==> config.mk <==
export PLATFORM = ihp-sg13g2
export DESIGN_NAME = atm_keypad_requester
export DESIGN_NICKNAME = d
export VERILOG_FILES = /design/src/rtl/atm_keypad_requester_pkg.sv /design/src/rtl/atm_keypad_requester_bcd_entry_buffer.sv /design/src/rtl/atm_keypad_requester.sv
export SDC_FILE = /design/constraint.sdc
export NUM_CORES = 1
export LEC_CHECK = 0
export BUFFER_PORTS_ARGS = -buffer_cell sg13g2_buf_2
export CORE_MARGIN = 20
export CORE_UTILIZATION = 54
export CTS_CLUSTER_SIZE = 8
export DETAILED_ROUTE_END_ITERATION = 8
export PLACE_DENSITY = 0.86
export SLEW_MARGIN = 25
export SYNTH_ARGS = -nofsm -noshare
export SYNTH_HDL_FRONTEND = slang
export SYNTH_SLANG_ARGS = --single-unit
==> constraint.sdc <==
create_clock -name clk -period 1.7 [get_ports clk]
set_input_delay 0.085 -clock clk [delete_from_list [all_inputs] [get_ports clk]]
set_output_delay 0.085 -clock clk [all_outputs]
set_load 0.005 [all_outputs]
==> src/rtl/atm_keypad_requester_pkg.sv <==
// Shared definitions for the ATM keypad requester: operation codes (common
// with the ATM core), keypad codes and the requester's state encoding.
package atm_keypad_requester_pkg;

    typedef enum logic [2:0] {
        OP_NONE       = 3'd0,
        OP_BALANCE    = 3'd1,
        OP_WITHDRAW   = 3'd2,
        OP_DEPOSIT    = 3'd3,
        OP_CHANGE_PIN = 3'd4,
        OP_EXIT       = 3'd5
    } op_e;

    typedef enum logic [2:0] {
        S_IDLE         = 3'd0,
        S_PIN_ENTRY    = 3'd1,
        S_OP_SELECT    = 3'd2,
        S_AMOUNT_ENTRY = 3'd3,
        S_NEWPIN_ENTRY = 3'd4,
        S_ISSUE        = 3'd5,
        S_WAIT_RSP     = 3'd6,
        S_LOCKED       = 3'd7
    } state_e;

    localparam logic [3:0] KEY_ENTER  = 4'hA;
    localparam logic [3:0] KEY_CLEAR  = 4'hB;
    localparam logic [3:0] KEY_CANCEL = 4'hC;

    function automatic logic is_digit(input logic [3:0] k);
        return k <= 4'd9;
    endfunction

    function automatic logic is_entry(input state_e s);
        return s inside {S_PIN_ENTRY, S_OP_SELECT, S_AMOUNT_ENTRY, S_NEWPIN_ENTRY};
    endfunction

endpackage

==> src/rtl/atm_keypad_requester_bcd_entry_buffer.sv <==
// Keypad digit accumulator: packed BCD shift (PIN) or binary decimal
// accumulate (amount), with digit count and saturation at DIGITS.
module atm_bcd_entry_buffer #(
    parameter int DIGITS = 4,
    parameter bit BINARY = 1'b0
) (
    input  logic        clk,
    input  logic        rst,
    input  logic        clear_i,
    input  logic        digit_valid_i,
    input  logic [3:0]  digit_i,
    output logic [15:0] value_o,
    output logic [2:0]  count_o
);
    import atm_keypad_requester_pkg::*;

    logic [15:0] value_q, value_d;
    logic [2:0]  count_q, count_d;

    always_comb begin
        value_d = value_q;
        count_d = count_q;
        if (clear_i) begin
            value_d = '0;
            count_d = '0;
        end else if (digit_valid_i && count_q < 3'(DIGITS)) begin
            if (BINARY) begin
                value_d = value_q * 16'd10 + {12'd0, digit_i};
            end else begin
                value_d = {value_q[11:0], digit_i};
            end
            count_d = count_q + 3'd1;
        end
    end

    always_ff @(posedge clk or negedge rst) begin
        if (!rst) begin
            value_q <= '0;
            count_q <= '0;
        end else begin
            value_q <= value_d;
            count_q <= count_d;
        end
    end

    assign value_o = value_q;
    assign count_o = count_q;

endmodule

==> src/rtl/atm_keypad_requester.sv <==
// Keypad front-end for the ATM core: collects PIN/operation/amount/new PIN,
// issues one request on valid/ready, tracks auth retries and idle timeout.
module atm_keypad_requester #(
    parameter int PIN_DIGITS     = 4,
    parameter int AMT_DIGITS     = 4,
    parameter int TIMEOUT_CYCLES = 1000,
    parameter int MAX_PIN_TRIES  = 3
) (
    input  logic        clk,
    input  logic        rst,
    input  logic        key_valid,
    input  logic [3:0]  key_code,
    input  logic        card_inserted,
    input  logic [3:0]  card_acc_num,
    output logic        req_valid,
    input  logic        req_ready,
    output logic [2:0]  req_operation,
    output logic [3:0]  req_acc_num,
    output logic [15:0] req_pin,
    output logic [15:0] req_new_pin,
    output logic [15:0] req_amount,
    input  logic        rsp_valid,
    input  logic        rsp_auth_fail,
    output logic        locked,
    output logic [2:0]  digit_count,
    output logic [2:0]  state
);
    import atm_keypad_requester_pkg::*;

    localparam int TRY_W = $clog2(MAX_PIN_TRIES + 1);
    localparam int TMO_W = $clog2(TIMEOUT_CYCLES + 1);
    localparam logic [TMO_W-1:0] TMO_RELOAD = TMO_W'(TIMEOUT_CYCLES - 1);

    state_e            state_q, state_d;
    op_e               op_q, op_d;
    logic [3:0]        acc_q, acc_d;
    logic [15:0]       pin_q, pin_d;
    logic [15:0]       new_pin_q, new_pin_d;
    logic [15:0]       amount_q, amount_d;
    logic              req_valid_q, locked_q;
    logic [TRY_W-1:0]  tries_q, tries_d;
    logic [TMO_W-1:0]  tmo_q, tmo_d;

    logic        in_entry, pin_mode, amt_mode, removed;
    logic        key_digit, key_enter, key_clear, key_cancel, timeout_hit;
    logic [15:0] pin_val, amt_val;
    logic [2:0]  pin_cnt, amt_cnt;

    assign in_entry    = is_entry(state_q);
    assign pin_mode    = (state_q == S_PIN_ENTRY) || (state_q == S_NEWPIN_ENTRY);
    assign amt_mode    = (state_q == S_AMOUNT_ENTRY);
    assign removed     = (state_q != S_IDLE) && !card_inserted;
    assign key_digit   = key_valid && is_digit(key_code);
    assign key_enter   = key_valid && (key_code == KEY_ENTER);
    assign key_clear   = key_valid && (key_code == KEY_CLEAR);
    assign key_cancel  = key_valid && (key_code == KEY_CANCEL);
    assign timeout_hit = in_entry && !key_valid && (tmo_q == '0);

    // Buffers are held clear outside their own entry states, so every entry starts empty.
    atm_bcd_entry_buffer #(.DIGITS(PIN_DIGITS), .BINARY(1'b0)) u_pin_buf (
        .clk           (clk),
        .rst           (rst),
        .clear_i       (!pin_mode || key_clear),
        .digit_valid_i (pin_mode && key_digit && card_inserted),
        .digit_i       (key_code),
        .value_o       (pin_val),
        .count_o       (pin_cnt)
    );

    atm_bcd_entry_buffer #(.DIGITS(AMT_DIGITS), .BINARY(1'b1)) u_amt_buf (
        .clk           (clk),
        .rst           (rst),
        .clear_i       (!amt_mode || key_clear),
        .digit_valid_i (amt_mode && key_digit && card_inserted),
        .digit_i       (key_code),
        .value_o       (amt_val),
        .count_o       (amt_cnt)
    );

    always_comb begin
        state_d   = state_q;
        op_d      = op_q;
        acc_d     = acc_q;
        pin_d     = pin_q;
        new_pin_d = new_pin_q;
        amount_d  = amount_q;
        tries_d   = tries_q;

        if (removed) begin
            state_d   = S_IDLE;
            op_d      = OP_NONE;
            acc_d     = '0;
            pin_d     = '0;
            new_pin_d = '0;
            amount_d  = '0;
            tries_d   = '0;
        end else if (in_entry && (key_cancel || timeout_hit)) begin
            state_d   = S_ISSUE;
            op_d      = OP_EXIT;
            new_pin_d = '0;
            amount_d  = '0;
        end else begin
            case (state_q)
                S_IDLE: begin
                    if (card_inserted) begin
                        state_d = S_PIN_ENTRY;
                        acc_d   = card_acc_num;
                    end
                end
                S_PIN_ENTRY: begin
                    if (key_enter && pin_cnt == 3'(PIN_DIGITS)) begin
                        state_d = S_OP_SELECT;
                        pin_d   = pin_val;
                    end
                end
                S_OP_SELECT: begin
                    if (key_valid) begin
                        case (key_code)
                            4'd1: begin
                                state_d = S_ISSUE; op_d = OP_BALANCE;
                                new_pin_d = '0; amount_d = '0;
                            end
                            4'd2: begin state_d = S_AMOUNT_ENTRY; op_d = OP_WITHDRAW; end
                            4'd3: begin state_d = S_AMOUNT_ENTRY; op_d = OP_DEPOSIT; end
                            4'd4: begin state_d = S_NEWPIN_ENTRY; op_d = OP_CHANGE_PIN; end
                            4'd5: begin
                                state_d = S_ISSUE; op_d = OP_EXIT;
                                new_pin_d = '0; amount_d = '0;
                            end
                            default: ;
                        endcase
                    end
                end
                S_AMOUNT_ENTRY: begin
                    if (key_enter && amt_val != '0) begin
                        state_d   = S_ISSUE;
                        amount_d  = amt_val;
                        new_pin_d = '0;
                    end
                end
                S_NEWPIN_ENTRY: begin
                    if (key_enter && pin_cnt == 3'(PIN_DIGITS)) begin
                        state_d   = S_ISSUE;
                        op_d      = OP_CHANGE_PIN;
                        new_pin_d = pin_val;
                        amount_d  = '0;
                    end
                end
                S_ISSUE: begin
                    if (req_ready) state_d = S_WAIT_RSP;
                end
                S_WAIT_RSP: begin
                    if (rsp_valid) begin
                        if (rsp_auth_fail) begin
                            tries_d = tries_q + 1'b1;
                            state_d = (tries_d == TRY_W'(MAX_PIN_TRIES)) ? S_LOCKED : S_PIN_ENTRY;
                        end else begin
                            tries_d = '0;
                            if (op_q == OP_EXIT) begin
                                state_d   = S_IDLE;
                                op_d      = OP_NONE;
                                acc_d     = '0;
                                pin_d     = '0;
                                new_pin_d = '0;
                                amount_d  = '0;
                            end else begin
                                state_d = S_OP_SELECT;
                                if (op_q == OP_CHANGE_PIN) pin_d = new_pin_q;
                            end
                        end
                    end
                end
                default: ;
            endcase
        end

        // Any key (even an ignored one) or state change restarts the idle window.
        if (key_valid || state_d != state_q) tmo_d = TMO_RELOAD;
        else if (tmo_q != '0)                 tmo_d = tmo_q - 1'b1;
        else                                  tmo_d = tmo_q;
    end

    always_ff @(posedge clk or negedge rst) begin
        if (!rst) begin
            state_q     <= S_IDLE;
            op_q        <= OP_NONE;
            acc_q       <= '0;
            pin_q       <= '0;
            new_pin_q   <= '0;
            amount_q    <= '0;
            req_valid_q <= 1'b0;
            locked_q    <= 1'b0;
            tries_q     <= '0;
            tmo_q       <= '0;
        end else begin
            state_q     <= state_d;
            op_q        <= op_d;
            acc_q       <= acc_d;
            pin_q       <= pin_d;
            new_pin_q   <= new_pin_d;
            amount_q    <= amount_d;
            req_valid_q <= (state_d == S_ISSUE);
            locked_q    <= (state_d == S_LOCKED);
            tries_q     <= tries_d;
            tmo_q       <= tmo_d;
        end
    end

    assign req_valid     = req_valid_q;
    assign req_operation = op_q;
    assign req_acc_num   = acc_q;
    assign req_pin       = pin_q;
    assign req_new_pin   = new_pin_q;
    assign req_amount    = amount_q;
    assign locked        = locked_q;
    assign state         = state_q;
    assign digit_count   = pin_mode ? pin_cnt : (amt_mode ? amt_cnt : 3'd0);

endmodule

# Word-level counts from Yosys, hierarchy flattened
# Cells that the tools add are included.
[totals]
elab_cells = 175
ff_bits = 110
output_inout_bits = 63
[classes]
n_lt_le_gt_ge = 3
eq_ne = 36
n_mux = 69
n_mul = 1
reduce_logical = 47
addsub = 5
[ops]
columns = ["operator", "n"]
rows = [
  ["16-bit two-way mux", 23],
  ["16-bit case mux with 4 select lines", 2],
  ["3-bit two-way mux", 24],
  ["16-bit case mux with 2 select lines", 1],
  ["3-bit equality test (second input constant)", 8],
  ["4-bit two-way mux", 6],
  ["3-bit case mux with 7 select lines", 1],
  ["10-bit two-way mux", 2],
  ["3-bit case mux with 3 select lines", 2],
  ["16-bit by 4-bit adder with 16-bit output", 1],
  ["1-bit logical AND", 16],
  ["16-bit by 3-bit multiplier with 15-bit output (second input constant)", 1],
  ["4-bit inequality test (second input constant)", 4],
  ["16-bit nonzero test", 1],
  ["3-bit case mux with 5 select lines", 1],
  ["4-bit equality test (second input constant)", 3],
  ["2-bit two-way mux", 6],
  ["3-bit inequality test (second input constant)", 4],
  ["6-bit AND reduction", 2],
  ["10-bit zero test", 1],
  ["10-bit nonzero test", 1],
  ["2-bit nonzero test", 5],
  ["10-bit by 1-bit subtractor with 10-bit output (second input constant)", 1],
  ["3-bit nonzero test", 3],
  ["28 further kinds", 42],
]

# Logic depth before layout (Yosys ltp)
# Gate-level depths: netlist (run 1).
[depth]
ltp_word = 11
depth_mapped = 13
depth_no_buf = 9

# By module
# From an unflattened synthesis (run 1), not the netlist that was laid out.
[hier_totals]
hier_cells = 940
area_unflattened_um2 = 13989.4
[by_module_without_submodules]
columns = ["module", "area_per_inst_um2", "cells_each", "instances"]
rows = [
  ["atm_keypad_requester", 7449.1, 448, 1],
  ["atm_bcd_entry_buffer at u_amt_buf", 4983.6, 411, 1],
  ["atm_bcd_entry_buffer at u_pin_buf", 1556.8, 81, 1],
]

# Worst setup path before layout (run 1)
# Ideal clock, no wire load.
[synth_timing]
kind = "flip-flop to flip-flop"
startpoint = "register u_amt_buf.value_q[4] (netlist: u_amt_buf.value_o[4])"
endpoint = "register u_amt_buf.value_q[15] (netlist: u_amt_buf.value_o[15])"
setup_ns = 0.125
stages_incl_launch_ff = 12
t_arrival_ns = 1.507
required_time_ns = 1.575
synth_period_minus_slack_ns = 1.632
n_path_buf = 2
slack_ns = 0.068
path_cell_list = "dfrbpq_1 > buf_16 > buf_16 > or3_1 > a21o_1 > o21ai_1 > nand3_1 > nor4_2 > nand3_1 > nor3_2 > and4_1 > nor3_2"
[synth_via]
elab_chain_len = 4
[synth_rtl]
columns = ["item", "line", "rtl"]
rows = [
  ["start, declared", "atm_keypad_requester_bcd_entry_buffer.sv:17", "logic [15:0] value_q, value_d;"],
  ["start signal, assigned", "atm_keypad_requester_bcd_entry_buffer.sv:41", "value_q <= value_d;"],
  ["16-bit by 3-bit multiplier with 15-bit output", "atm_keypad_requester_bcd_entry_buffer.sv:28", "value_d = value_q * 16'd10 + {12'd0, digit_i};"],
  ["16-bit by 4-bit adder with 16-bit output", "atm_keypad_requester_bcd_entry_buffer.sv:28", ""],
  ["16-bit two-way mux", "atm_keypad_requester_bcd_entry_buffer.sv:26", "end else if (digit_valid_i && count_q < 3'(DIGITS)) begin"],
  ["16-bit two-way mux", "atm_keypad_requester_bcd_entry_buffer.sv:23", "if (clear_i) begin"],
]
# Every way passes these cells. The select of a mux whose other input is x is not followed.
# A chain may end at the register's enable or synchronous reset.

# Worst setup path after layout (run 1)
[layout_timing]
startpoint = "register u_amt_buf.value_q[0] (netlist: u_amt_buf.value_o[0])"
endpoint = "register u_amt_buf.value_q[12] (netlist: u_amt_buf.value_o[12])"
# The elaborated chain is that of the path after synthesis.

==> impl_metrics.env, run 1 <==
export IMPL_outcome="complete, but fails checks"
export IMPL_violations="max-fanout violations, negative setup slack"
export IMPL_vias=7607
export IMPL_setup_ws_ns=-0.09412
export IMPL_clock_sink_count=110
export IMPL_critPathKind="reg -> reg"
export IMPL_crit_required_ns=1.87
export IMPL_fillers=1054
export IMPL_syn_avg_cell_area_sq_um=14.26
export IMPL_die_height_um=195.5
export IMPL_grt_pass1_wl_mm=46.17
export IMPL_cts_buffer_depth=2
export IMPL_synth_seq_cells=110
export IMPL_die_area_sq_um=38220
export IMPL_p_leak_nw=603.4
export IMPL_startpoint_type="register"
export IMPL_slew_headroom_pct=85.62
export IMPL_fanout_violations=1
export IMPL_yosysTopAreaCell="dfrbpq_1"
export IMPL_grt_max_degree=17
export IMPL_p_per_area_nw_per_um2=508.5
export IMPL_slew_viol_final=0
export IMPL_cts_tree="done"
export IMPL_fin_nets=1171
export IMPL_hold_violations=0
export IMPL_synth_top_area_share_pct=41.27
export IMPL_synth_flop_cell="dfrbpq_1"
export IMPL_yosys_cell_types_count=38
export IMPL_min_period_ns=1.794
export IMPL_routabilityCongestion=0.5659
export IMPL_drive_above_1_share_pct=16.52
export IMPL_clk_pin_slew_ns=0.03
export IMPL_yosys_top_cells_area="dfrbpq_1, nand2_1, o21ai_1"
export IMPL_design_area_sq_um=15740
export IMPL_netlist_instances=916
export IMPL_worst_path_max_fanout=6
export IMPL_drt_pass1_iter_count=4
export IMPL_fp_dieW_um=195.5
export IMPL_yosysSeqAreaShare_pct=41.27
export IMPL_syn2layout_area_growth_pct=20.51
export IMPL_gr_total_overflow=0
export IMPL_drt_iter0_drc=514
export IMPL_grt_pass1_vias=7115
export IMPL_yosys_top_cells_count="nand2_1, o21ai_1, dfrbpq_1"
export IMPL_worstPathCellList="buf_8 -> buf_1 -> a21oi_1 -> nand3b_1 -> and4_2 -> xnor2_1 -> nor4_2 -> buf_2 -> and3_1 -> a21oi_1 -> nor3_2 -> nor3_2"
export IMPL_numCtsBuffers=17
export IMPL_coreArea_sq_um=23440
export IMPL_grt_usage_pct=10.07
export IMPL_skew_ns=0.009342
export IMPL_io_pins=78
export IMPL_wire_per_inst_um=25.89
export IMPL_ant_nets=0
export IMPL_period_share_pct=105.5
export IMPL_clkLatencyLatePin_ns=0.30
export IMPL_ctsRootBufferMaster="buf_8"
export IMPL_post_synth_top_count_cell="nand2_1"
export IMPL_drc=0
export IMPL_tap_cells=0
export IMPL_placed_area_sq_um=14480
export IMPL_endpoint_kind="register"
export IMPL_peakVddDrop_mv=11.16
export IMPL_place_ws_ns=-0.2140
export IMPL_ys_warn_count=1
export IMPL_arrival_ns=1.96
export IMPL_cts_max_level=4
export IMPL_io_buffer_count=77
export IMPL_routed_wl_mm=29.93
export IMPL_worstMarginPinSlew_ns=0.3605
export IMPL_setup_viol=10
export IMPL_antennaDiodeCount=0
export IMPL_synth_area_sq_um=13060
export IMPL_rsz0062_at_grt="true"
export IMPL_max_freq_ghz=0.5574
export IMPL_slowest_stage="dfrbpq_2"
export IMPL_holdCritPathClass="in -> reg"
export IMPL_cp_slowest_stage_delay_ns=0.21
export IMPL_detailed_place_hpwl_mm=21.41
export IMPL_initial_utilization_pct=55.70
export IMPL_antenna_found_initial=0
export IMPL_maxCapViolCount=0
export IMPL_tns_ns=-0.4264
export IMPL_rows=40
export IMPL_viasPerCell=6.580
export IMPL_power_mw=8.002
export IMPL_synth_nets=931
[flip-flops by register name (all words and copies together), names as in the netlist, 4 cells and up]
name and flops:
req_acc_num 4, req_amount 16, req_new_pin 16, req_pin 16, tmo_q 10, u_amt_buf.value_o 16, u_pin_buf.value_o 16
[path summary, 6_finish.rpt]
| check | slack (ns) | startpoint | depth (start not counted) | end |
|---|---|---|---|---|
| min in group asynchronous | 0.18 | rst | 2 | req_pin[3] |
| worst min register to register | 0.28 | req_amount[11] | 2 | req_amount[11] |
| worst max register to register | -0.09 | u_amt_buf.value_o[0] | 12 | u_amt_buf.value_o[12] |
| max in group asynchronous | 1.13 | rst | 3 | u_pin_buf.count_o[0] |
| worst max-delay path | -0.09 | u_amt_buf.value_o[0] | 12 | u_amt_buf.value_o[12] |
| worst min-delay path | 0.04 | key_code[0] | 3 | u_amt_buf.value_o[0] |
[worst max-delay path: cells and delay by family (launching register included)]
kind,cells,cell delay (ns)
buffers and inverters,3,0.29
flip-flops,1,0.21
XOR/XNOR,1,0.12
AND/OR/NAND/NOR,6,0.81
AO/OA/AOI/OAI,2,0.24
[stage by stage]
| step | utilization [%] | std cells | hold WS, ns |
|---|---|---|---|
| global placement | 61.76 | 1111 | 0.2547 |
| detailed placement | 61.76 | 1111 | 0.2602 |
| floorplan | - | 916 | 0.1820 |
| finish | 67.13 | 1156 | 0.04320 |
| CTS | 65.87 | 1140 | 0.02715 |
| global route | 67.13 | 1156 | 0.03414 |
[final cells by class]
| type | instances | area [sq um] | area share [%] |
|---|---|---|---|
| Multi-Input combinational cell | 694 | 6635 | 42.17 |
| Inverter | 29 | 159.7 | 1.015 |
| Clock buffer | 17 | 749.3 | 4.762 |
| Sequential cell | 110 | 5412 | 34.39 |
| Timing Repair Buffer | 304 | 2769 | 17.59 |
| Clock inverter | 2 | 10.89 | 0.06918 |
[placed cells by master (no fill, tap or decap), drive strengths merged, types with 11 or more instances in the layout]
| cell type | count |
|---|---|
| buf | 316 |
| nor3 | 23 |
| nand3 | 27 |
| o21ai | 117 |
| nor4 | 16 |
| nor2 | 47 |
| nand2b | 27 |
| or2 | 11 |
| inv | 31 |
| xnor2 | 30 |
| a21oi | 73 |
| and2 | 16 |
| nor2b | 11 |
| dfrbpq | 110 |
| a22oi | 32 |
| nand2 | 191 |
[cell families after synthesis]
kind of cell           count (synthesis)  synth area share (%)
AO/OA/AOI/OAI                        237                 17.46
XOR/XNOR                              40                 4.447
buffers and inverters                112                 8.685
flip-flops                           110                 41.27
multiplexers                           6                0.8338
AND/OR/NAND/NOR                      411                 27.31
[power breakdown]
| group | internal [mW] | total [mW] | switching [mW] |
|---|---|---|---|
| sequential | 3.75 | 3.85 | 0.0953 |
| clock | 1.41 | 2.16 | 0.744 |
| combinational | 0.810 | 2.00 | 1.19 |
[metal layers]
metal,wire length (um),vias up,track usage [%]
Metal3,12510,446,14.85
Metal4,2427,2,0.4277
Metal5,1,-,0
Metal1,-,3691,-
Metal2,15000,3468,26.34
[timing repair]
action | 4_1_cts | 5_1_grt
hold endpoints to repair | 5 | 0
setup buffers | 5 | 16
endpoints found under the setup margin | 17 | 53
pin swaps | 3 | 26
hold buffers | 5 | 0
gates resized for setup | 16 | 34
Note: power is estimated with default switching activity, not from simulation.
==> run 2, diff against run 1 <==
- ABC_AREA: unset -> 1
- CORE_UTILIZATION: 54 -> 53
==> run 2 against run 1 <==
Fmax shrank 22%. Critical endpoint is now req_amount[2]. Synthesized cell count decreased by 18%. Largest power group unchanged. Wire length down 8.1%. Count of clock-buffer cells in the layout rose by 13. The run still ends with max-fanout violations, negative setup slack unresolved. First-iteration DRC count down 7.4%. Worst setup slack lost 0.51 ns.
==> impl_metrics.env, run 2 <==
export IMPL_drive_above_1_share_pct=20.43
export IMPL_endpoint_kind="register"
export IMPL_tap_cells=0
export IMPL_routabilityCongestion=0.4940
export IMPL_syn_avg_cell_area_sq_um=14.64
export IMPL_yosys_top_cells_area="dfrbpq_1, o21ai_1, nand2_1"
export IMPL_rr_startpoint="tmo_q[1]"
export IMPL_clk_pin_slew_ns=0.03
export IMPL_grt_max_degree=17
export IMPL_ctsRootBufferMaster="buf_8"
export IMPL_period_share_pct=135.4
export IMPL_slew_viol_final=0
export IMPL_p_leak_nw=467.7
export IMPL_reg2reg_to="req_amount[2]"
export IMPL_fin_nets=1084
export IMPL_crit_family="simple AND/OR/NAND/NOR gates"
export IMPL_numCtsBuffers=17
export IMPL_worstPathCellList="nor2_2 -> nand3b_1 -> nor2_2 -> buf_1 -> nand2_2 -> nor2_2 -> nand2b_2 -> nor2_2 -> nand2_2 -> o21ai_1 -> nand2_2 -> inv_4 -> nor2_2 -> o21ai_1 -> nand3b_1 -> nor2b_2 -> nor3_2 -> buf_2 -> buf_8 -> buf_8 -> nand3_1 -> o21ai_1"
export IMPL_synth_flop_cell="dfrbpq_1"
export IMPL_slowest_stage="dfrbpq_2"
export IMPL_syn2layout_area_growth_pct=33.16
export IMPL_startpoint_type="register"
export IMPL_cp_num_buf_inv=5
export IMPL_worstMarginPinSlew_ns=0.3082
export IMPL_setup_ws_ns=-0.6018
export IMPL_crit_required_ns=1.84
export IMPL_io_pins=78
export IMPL_setup_viol=73
export IMPL_whs_endpoint="u_pin_buf.value_o[1]"
export IMPL_io_buffer_count=77
export IMPL_yosysTopAreaCell="dfrbpq_1"
export IMPL_peakVddDrop_mv=10.41
export IMPL_slew_headroom_pct=87.71
export IMPL_route_metal4_wl_mm=2.452
export IMPL_cts_tree="done"
export IMPL_gr_total_overflow=0
export IMPL_worst_path_max_fanout=7
export IMPL_holdCritPathClass="in -> reg"
export IMPL_cts_buffer_depth=2
export IMPL_hold_violations=0
export IMPL_netlist_instances=754
export IMPL_post_synth_top_count_cell="nand2_1"
export IMPL_die_area_sq_um=33960
export IMPL_layout_common_cells="buf_1, inv_1, o21ai_1"
export IMPL_reg2reg_depth=22
export IMPL_antennaDiodeCount=0
export IMPL_reg2reg_setup_slack_ns=-0.60
export IMPL_fp_dieW_um=184.3
export IMPL_yosysSeqAreaShare_pct=48.84
export IMPL_grt_pass1_vias=6220
export IMPL_antenna_found_initial=0
export IMPL_synth_seq_cells=110
export IMPL_cp_slowest_stage_delay_ns=0.18
export IMPL_viasPerCell=6.117
export IMPL_max_freq_ghz=0.4344
export IMPL_layout_commonest_cell="buf_1"
export IMPL_synth_area_sq_um=11040
export IMPL_min_period_ns=2.302
export IMPL_cp_depth=22
export IMPL_cpMostUsedCell="nor2_2"
export IMPL_drt_iter0_drc=476
export IMPL_grt_pass1_wl_mm=40.65
export IMPL_critPathKind="reg -> reg"
export IMPL_violations="max-fanout violations, negative setup slack"
export IMPL_arrival_ns=2.44
export IMPL_p_per_area_nw_per_um2=634.3
export IMPL_place_ws_ns=-0.2544
export IMPL_routed_wl_mm=27.52
export IMPL_metal3_wirelength_mm=10.75
export IMPL_ys_warn_count=1
export IMPL_wl_metal2_mm=14.25
export IMPL_cts_max_level=4
export IMPL_grt_usage_pct=10.32
export IMPL_clkLatencyLatePin_ns=0.30
export IMPL_detailed_place_hpwl_mm=17.19
export IMPL_crit_path_start="tmo_q[1]"
export IMPL_coreArea_sq_um=20140
export IMPL_drt_pass1_iter_count=5
export IMPL_rsz0062_at_grt="true"
export IMPL_wire_per_inst_um=25.43
export IMPL_drc=0
export IMPL_yosys_top_cells_count="nand2_1, inv_1, dfrbpq_1"
export IMPL_ant_nets=0
export IMPL_min_path_cells=3
export IMPL_synth_top_area_share_pct=48.84
export IMPL_rows=37
export IMPL_initial_utilization_pct=54.79
export IMPL_maxCapViolCount=0
export IMPL_vias=6619
export IMPL_synth_nets=769
export IMPL_skew_ns=0.007877
export IMPL_min_delay_start="key_code[1]"
export IMPL_fanout_violations=1
export IMPL_post_route_util_pct=72.96
export IMPL_clock_sink_count=110
export IMPL_outcome="complete, but fails checks"
export IMPL_die_height_um=184.3
export IMPL_yosys_cell_types_count=31
## run 2: logic make-up after synthesis
family	Yosys count	share of synthesized area, %
simple gates	307	23.37
compound gates	150	12.80
buf+inv	149	9.964
flops	110	48.84
xor+xnor	37	4.867
mux	1	0.1644
## run 2: worst max path at each step
stage	slack [ns]	end
4_1_cts	-0.24	req_new_pin[1]
5_1_grt	-0.74	req_new_pin[6]
3_5_place_dp	-0.25	req_amount[5]
2_1_floorplan	-0.23	req_new_pin[0]
3_3_place_gp	-0.16	req_amount[3]
6_report	-0.60	req_amount[2]
## run 2: layer usage
| metal | part of all wire [%] | GRT usage [%] | vias up |
|---|---|---|---|
| Metal4 | 8.9 | 0.4676 | 7 |
| Metal5 | 0.25 | 0 | - |
| Metal1 | - | - | 3182 |
| Metal2 | 52 | 27.86 | 3015 |
| Metal3 | 39 | 14.60 | 415 |
## run 2: where the power goes
group / internal (mW) / switching (mW) / total (mW)
Sequential: 3.79 / 0.0948 / 3.88
Combinational: 1.56 / 1.59 / 3.15
Clock: 1.50 / 0.788 / 2.29
Total: 6.85 / 2.47 / 9.32
## run 2: stage by stage
stage	TNS, ns	power [mW]	hold slack, ns	std cells	cell area [sq um]
detailed placement	-9.711	6.020	0.2630	979	12750
global placement	-4.767	5.956	0.2647	979	12750
floorplan	-8.995	5.449	0.1820	754	11090
CTS	-10.36	8.622	0.005172	1080	14340
finish	-30.21	9.321	0.04610	1082	14690
global route	-40.44	9.635	0.03688	1082	14690
## run 2: tightest hold or removal path, stage by stage
cell and delay [ns]:
buf_2 0.09, nand3_1 0.07, o21ai_1 0.05
## run 2: final cells by class
class                   count  area (sq um)
flip-flops and latches    110          5401
inverters                 122         685.8
clock buffers              30         843.7
clock inverters             2         10.89
fillers                   816          5445
repair buffers            323          3012
multi-input cells         495          4741
## run 2: repair_timing
item                       in CTS  in global routing
pin swaps                      13                 35
setup buffers                  79                 20
resized for setup              35                 52
hold endpoints to repair        4                  0
hold buffers                    4                  0
setup endpoints to repair      67                 80
==> run 3, diff against run 2 <==
- CORE_UTILIZATION: 53 -> 60
- CTS_BUF_LIST: unset -> sg13g2_buf_2
- PLACE_DENSITY: 0.86 -> 0.92
- TNS_END_PERCENT: unset -> 10
- clock period: 1.7 -> 2.5 ns (I/O delays scaled with it)
==> run 3 against run 2 <==
The flow finishes with violations (max-fanout violations). Non-clock buffer count shrank 175. Final cell count shrank 17%. Flip-flop and latch count is the same.
==> impl_metrics.env, run 3 (synthesis gave the netlist of run 2 again) <==
export IMPL_outcome="complete, but fails checks"
export IMPL_violations="max-fanout violations"
export IMPL_rsz0062_at_grt="false"
export IMPL_skew_ns=0.01609
export IMPL_initial_utilization_pct=61.62
export IMPL_max_freq_ghz=0.4370
export IMPL_arrival_ns=2.49
export IMPL_combPwrFrac_pct=28.1
export IMPL_worstPathCellList="nor2_2 -> nand3b_1 -> nor2_2 -> nand2_2 -> nor2_2 -> nand2b_2 -> nor2_2 -> nand2_2 -> o21ai_1 -> nand2_2 -> inv_4 -> nor2_2 -> o21ai_1 -> nand3b_1 -> nor2b_1 -> nor3_2 -> buf_4 -> buf_2 -> buf_1 -> nand3_1 -> o21ai_1"
export IMPL_placed_area_sq_um=11730
export IMPL_crit_required_ns=2.70
export IMPL_worstMarginPinSlew_ns=0.4676
export IMPL_maxCapViolCount=0
export IMPL_die_area_sq_um=30840
export IMPL_cts_max_level=4
export IMPL_clkLatencyLatePin_ns=0.33
export IMPL_grt_busiest_layer="Metal2"
export IMPL_hold_violations=0
export IMPL_holdCritPathClass="in -> reg"
export IMPL_power_frac_seq_pct=60.9
export IMPL_peakVddDrop_mv=4.989
export IMPL_globalRoutemetal3Util_pct=13.31
export IMPL_antenna_found_initial=0
export IMPL_drt_iter0_drc=290
export IMPL_p_leak_nw=428.1
export IMPL_worst_path_max_fanout=7
export IMPL_cts_buffer_depth=2
export IMPL_design_area_sq_um=12070
export IMPL_coreArea_sq_um=17910
export IMPL_rows=35
export IMPL_setup_ws_ns=0.2115
export IMPL_cp_slowest_stage_delay_ns=0.22
export IMPL_wire_per_inst_um=22.26
export IMPL_drive_above_1_share_pct=13.87
export IMPL_startpoint_type="register"
export IMPL_setup_viol=0
export IMPL_routabilityCongestion=0.5242
export IMPL_io_buffer_count=77
export IMPL_layout_commonest_cell="nand2_1"
export IMPL_rr_startpoint="tmo_q[0]"
export IMPL_switching_power_mw=1.226
export IMPL_fp_dieW_um=175.6
export IMPL_syn2layout_area_growth_pct=9.388
export IMPL_grt_max_degree=17
export IMPL_switching_share_pct=28.55
export IMPL_drc=0
export IMPL_numCtsBuffers=17
export IMPL_tns_ns=0
export IMPL_p_per_area_nw_per_um2=355.8
export IMPL_power_frac_clock_pct=11.0
export IMPL_use_metal4_pct=0.04416
export IMPL_vias=5380
export IMPL_clock_sink_count=110
export IMPL_grtUsagemetal2_pct=22.15
export IMPL_cp_num_buf_inv=4
export IMPL_slowest_stage="dfrbpq_2"
export IMPL_ctsRootBufferMaster="buf_2"
export IMPL_cpMostUsedCell="nor2_2"
export IMPL_grt_pass1_vias=5106
export IMPL_place_ws_ns=0.1132
export IMPL_viasPerCell=6.018
export IMPL_cts_tree="done"
export IMPL_routed_wl_mm=19.90
export IMPL_min_delay_start="key_code[3]"
export IMPL_io_pins=78
export IMPL_slew_headroom_pct=81.35
export IMPL_ant_nets=0
export IMPL_antennaDiodeCount=0
export IMPL_fanout_violations=1
export IMPL_reg2reg_setup_slack_ns=0.21
export IMPL_clk_pin_slew_ns=0.08
export IMPL_fin_nets=909
export IMPL_min_period_ns=2.289
export IMPL_crit_path_start="tmo_q[0]"
export IMPL_detailed_place_hpwl_mm=15.88
export IMPL_drt_pass1_iter_count=4
export IMPL_crit_family="simple AND/OR/NAND/NOR gates"
export IMPL_grt_pass1_wl_mm=31.68
export IMPL_layout_common_cells="nand2_1, inv_1, dfrbpq_1"
export IMPL_endpoint_kind="register"
export IMPL_gr_total_overflow=0
export IMPL_internal_power_mw=3.068
export IMPL_slew_viol_final=0
export IMPL_critPathKind="reg -> reg"
export IMPL_die_height_um=175.6
export IMPL_grt_usage_pct=8.615
export IMPL_period_share_pct=91.54
export IMPL_hold_ws_ns=0.03205
export IMPL_tap_cells=0
run 3: cell types whose count changed in the layout (fill, tap and decap cells not counted), sizes merged:
cell,previous run,this run
buf,349,158
dlygate4sd3,4,7
run 3: worst paths after layout:
path	to	cells after the start
hold / removal	u_pin_buf.value_o[3]	3
max in group asynchronous	tmo_q[8]	4
setup / recovery	req_new_pin[11]	21
min in group asynchronous	req_pin[11]	1
hold reg to reg	req_pin[15]	2
setup reg to reg	req_new_pin[11]	21
run 3: worst min-delay path: cells and delay by family:
kind | cells | cell delay (ns)
AOI/OAI and AO/OA | 1 | 0.04
buffers and inverters | 1 | 0.10
and+or+nand+nor | 1 | 0.06
run 3: final cells by class:
class	instances	area, sq um
fill	858	5837
sequential	110	5391
multi-input combinational	495	4547
timing repair buffer	148	1288
inverter	122	680.4
clock buffer	17	154.2
clock inverter	2	10.89
run 3: power groups by stage:
stage,Combinational [mW],Clock (mW),Sequential [mW]
CTS,1.18,0.483,2.61
floorplan,1.04,0,2.65
global placement,1.13,0,2.66
finish,1.21,0.474,2.61
detailed placement,1.17,0,2.67
global route,1.32,0.541,2.62
run 3: routing by layer:
layer | up-vias | wire length [um]
Metal1 | 2811 | -
Metal2 | 2378 | 10350
Metal3 | 188 | 8646
Metal4 | 3 | 894
Metal5 | - | 15
run 3: repair_timing:
item,4_1_cts,5_1_grt
resized for setup,0,3
setup endpoints to repair,0,31
hold buffers,6,1
hold endpoints to repair,7,1
setup buffers,0,7
run 3: stage by stage:
stage | utilization (%) | instances | power, mW
4_1_cts | 66.98 | 886 | 4.276
6_report | 67.41 | 894 | 4.295
3_3_place_gp | 65.51 | 861 | 3.792
3_5_place_dp | 65.51 | 861 | 3.836
2_1_floorplan | - | 754 | 3.688
5_1_grt | 67.41 | 894 | 4.482
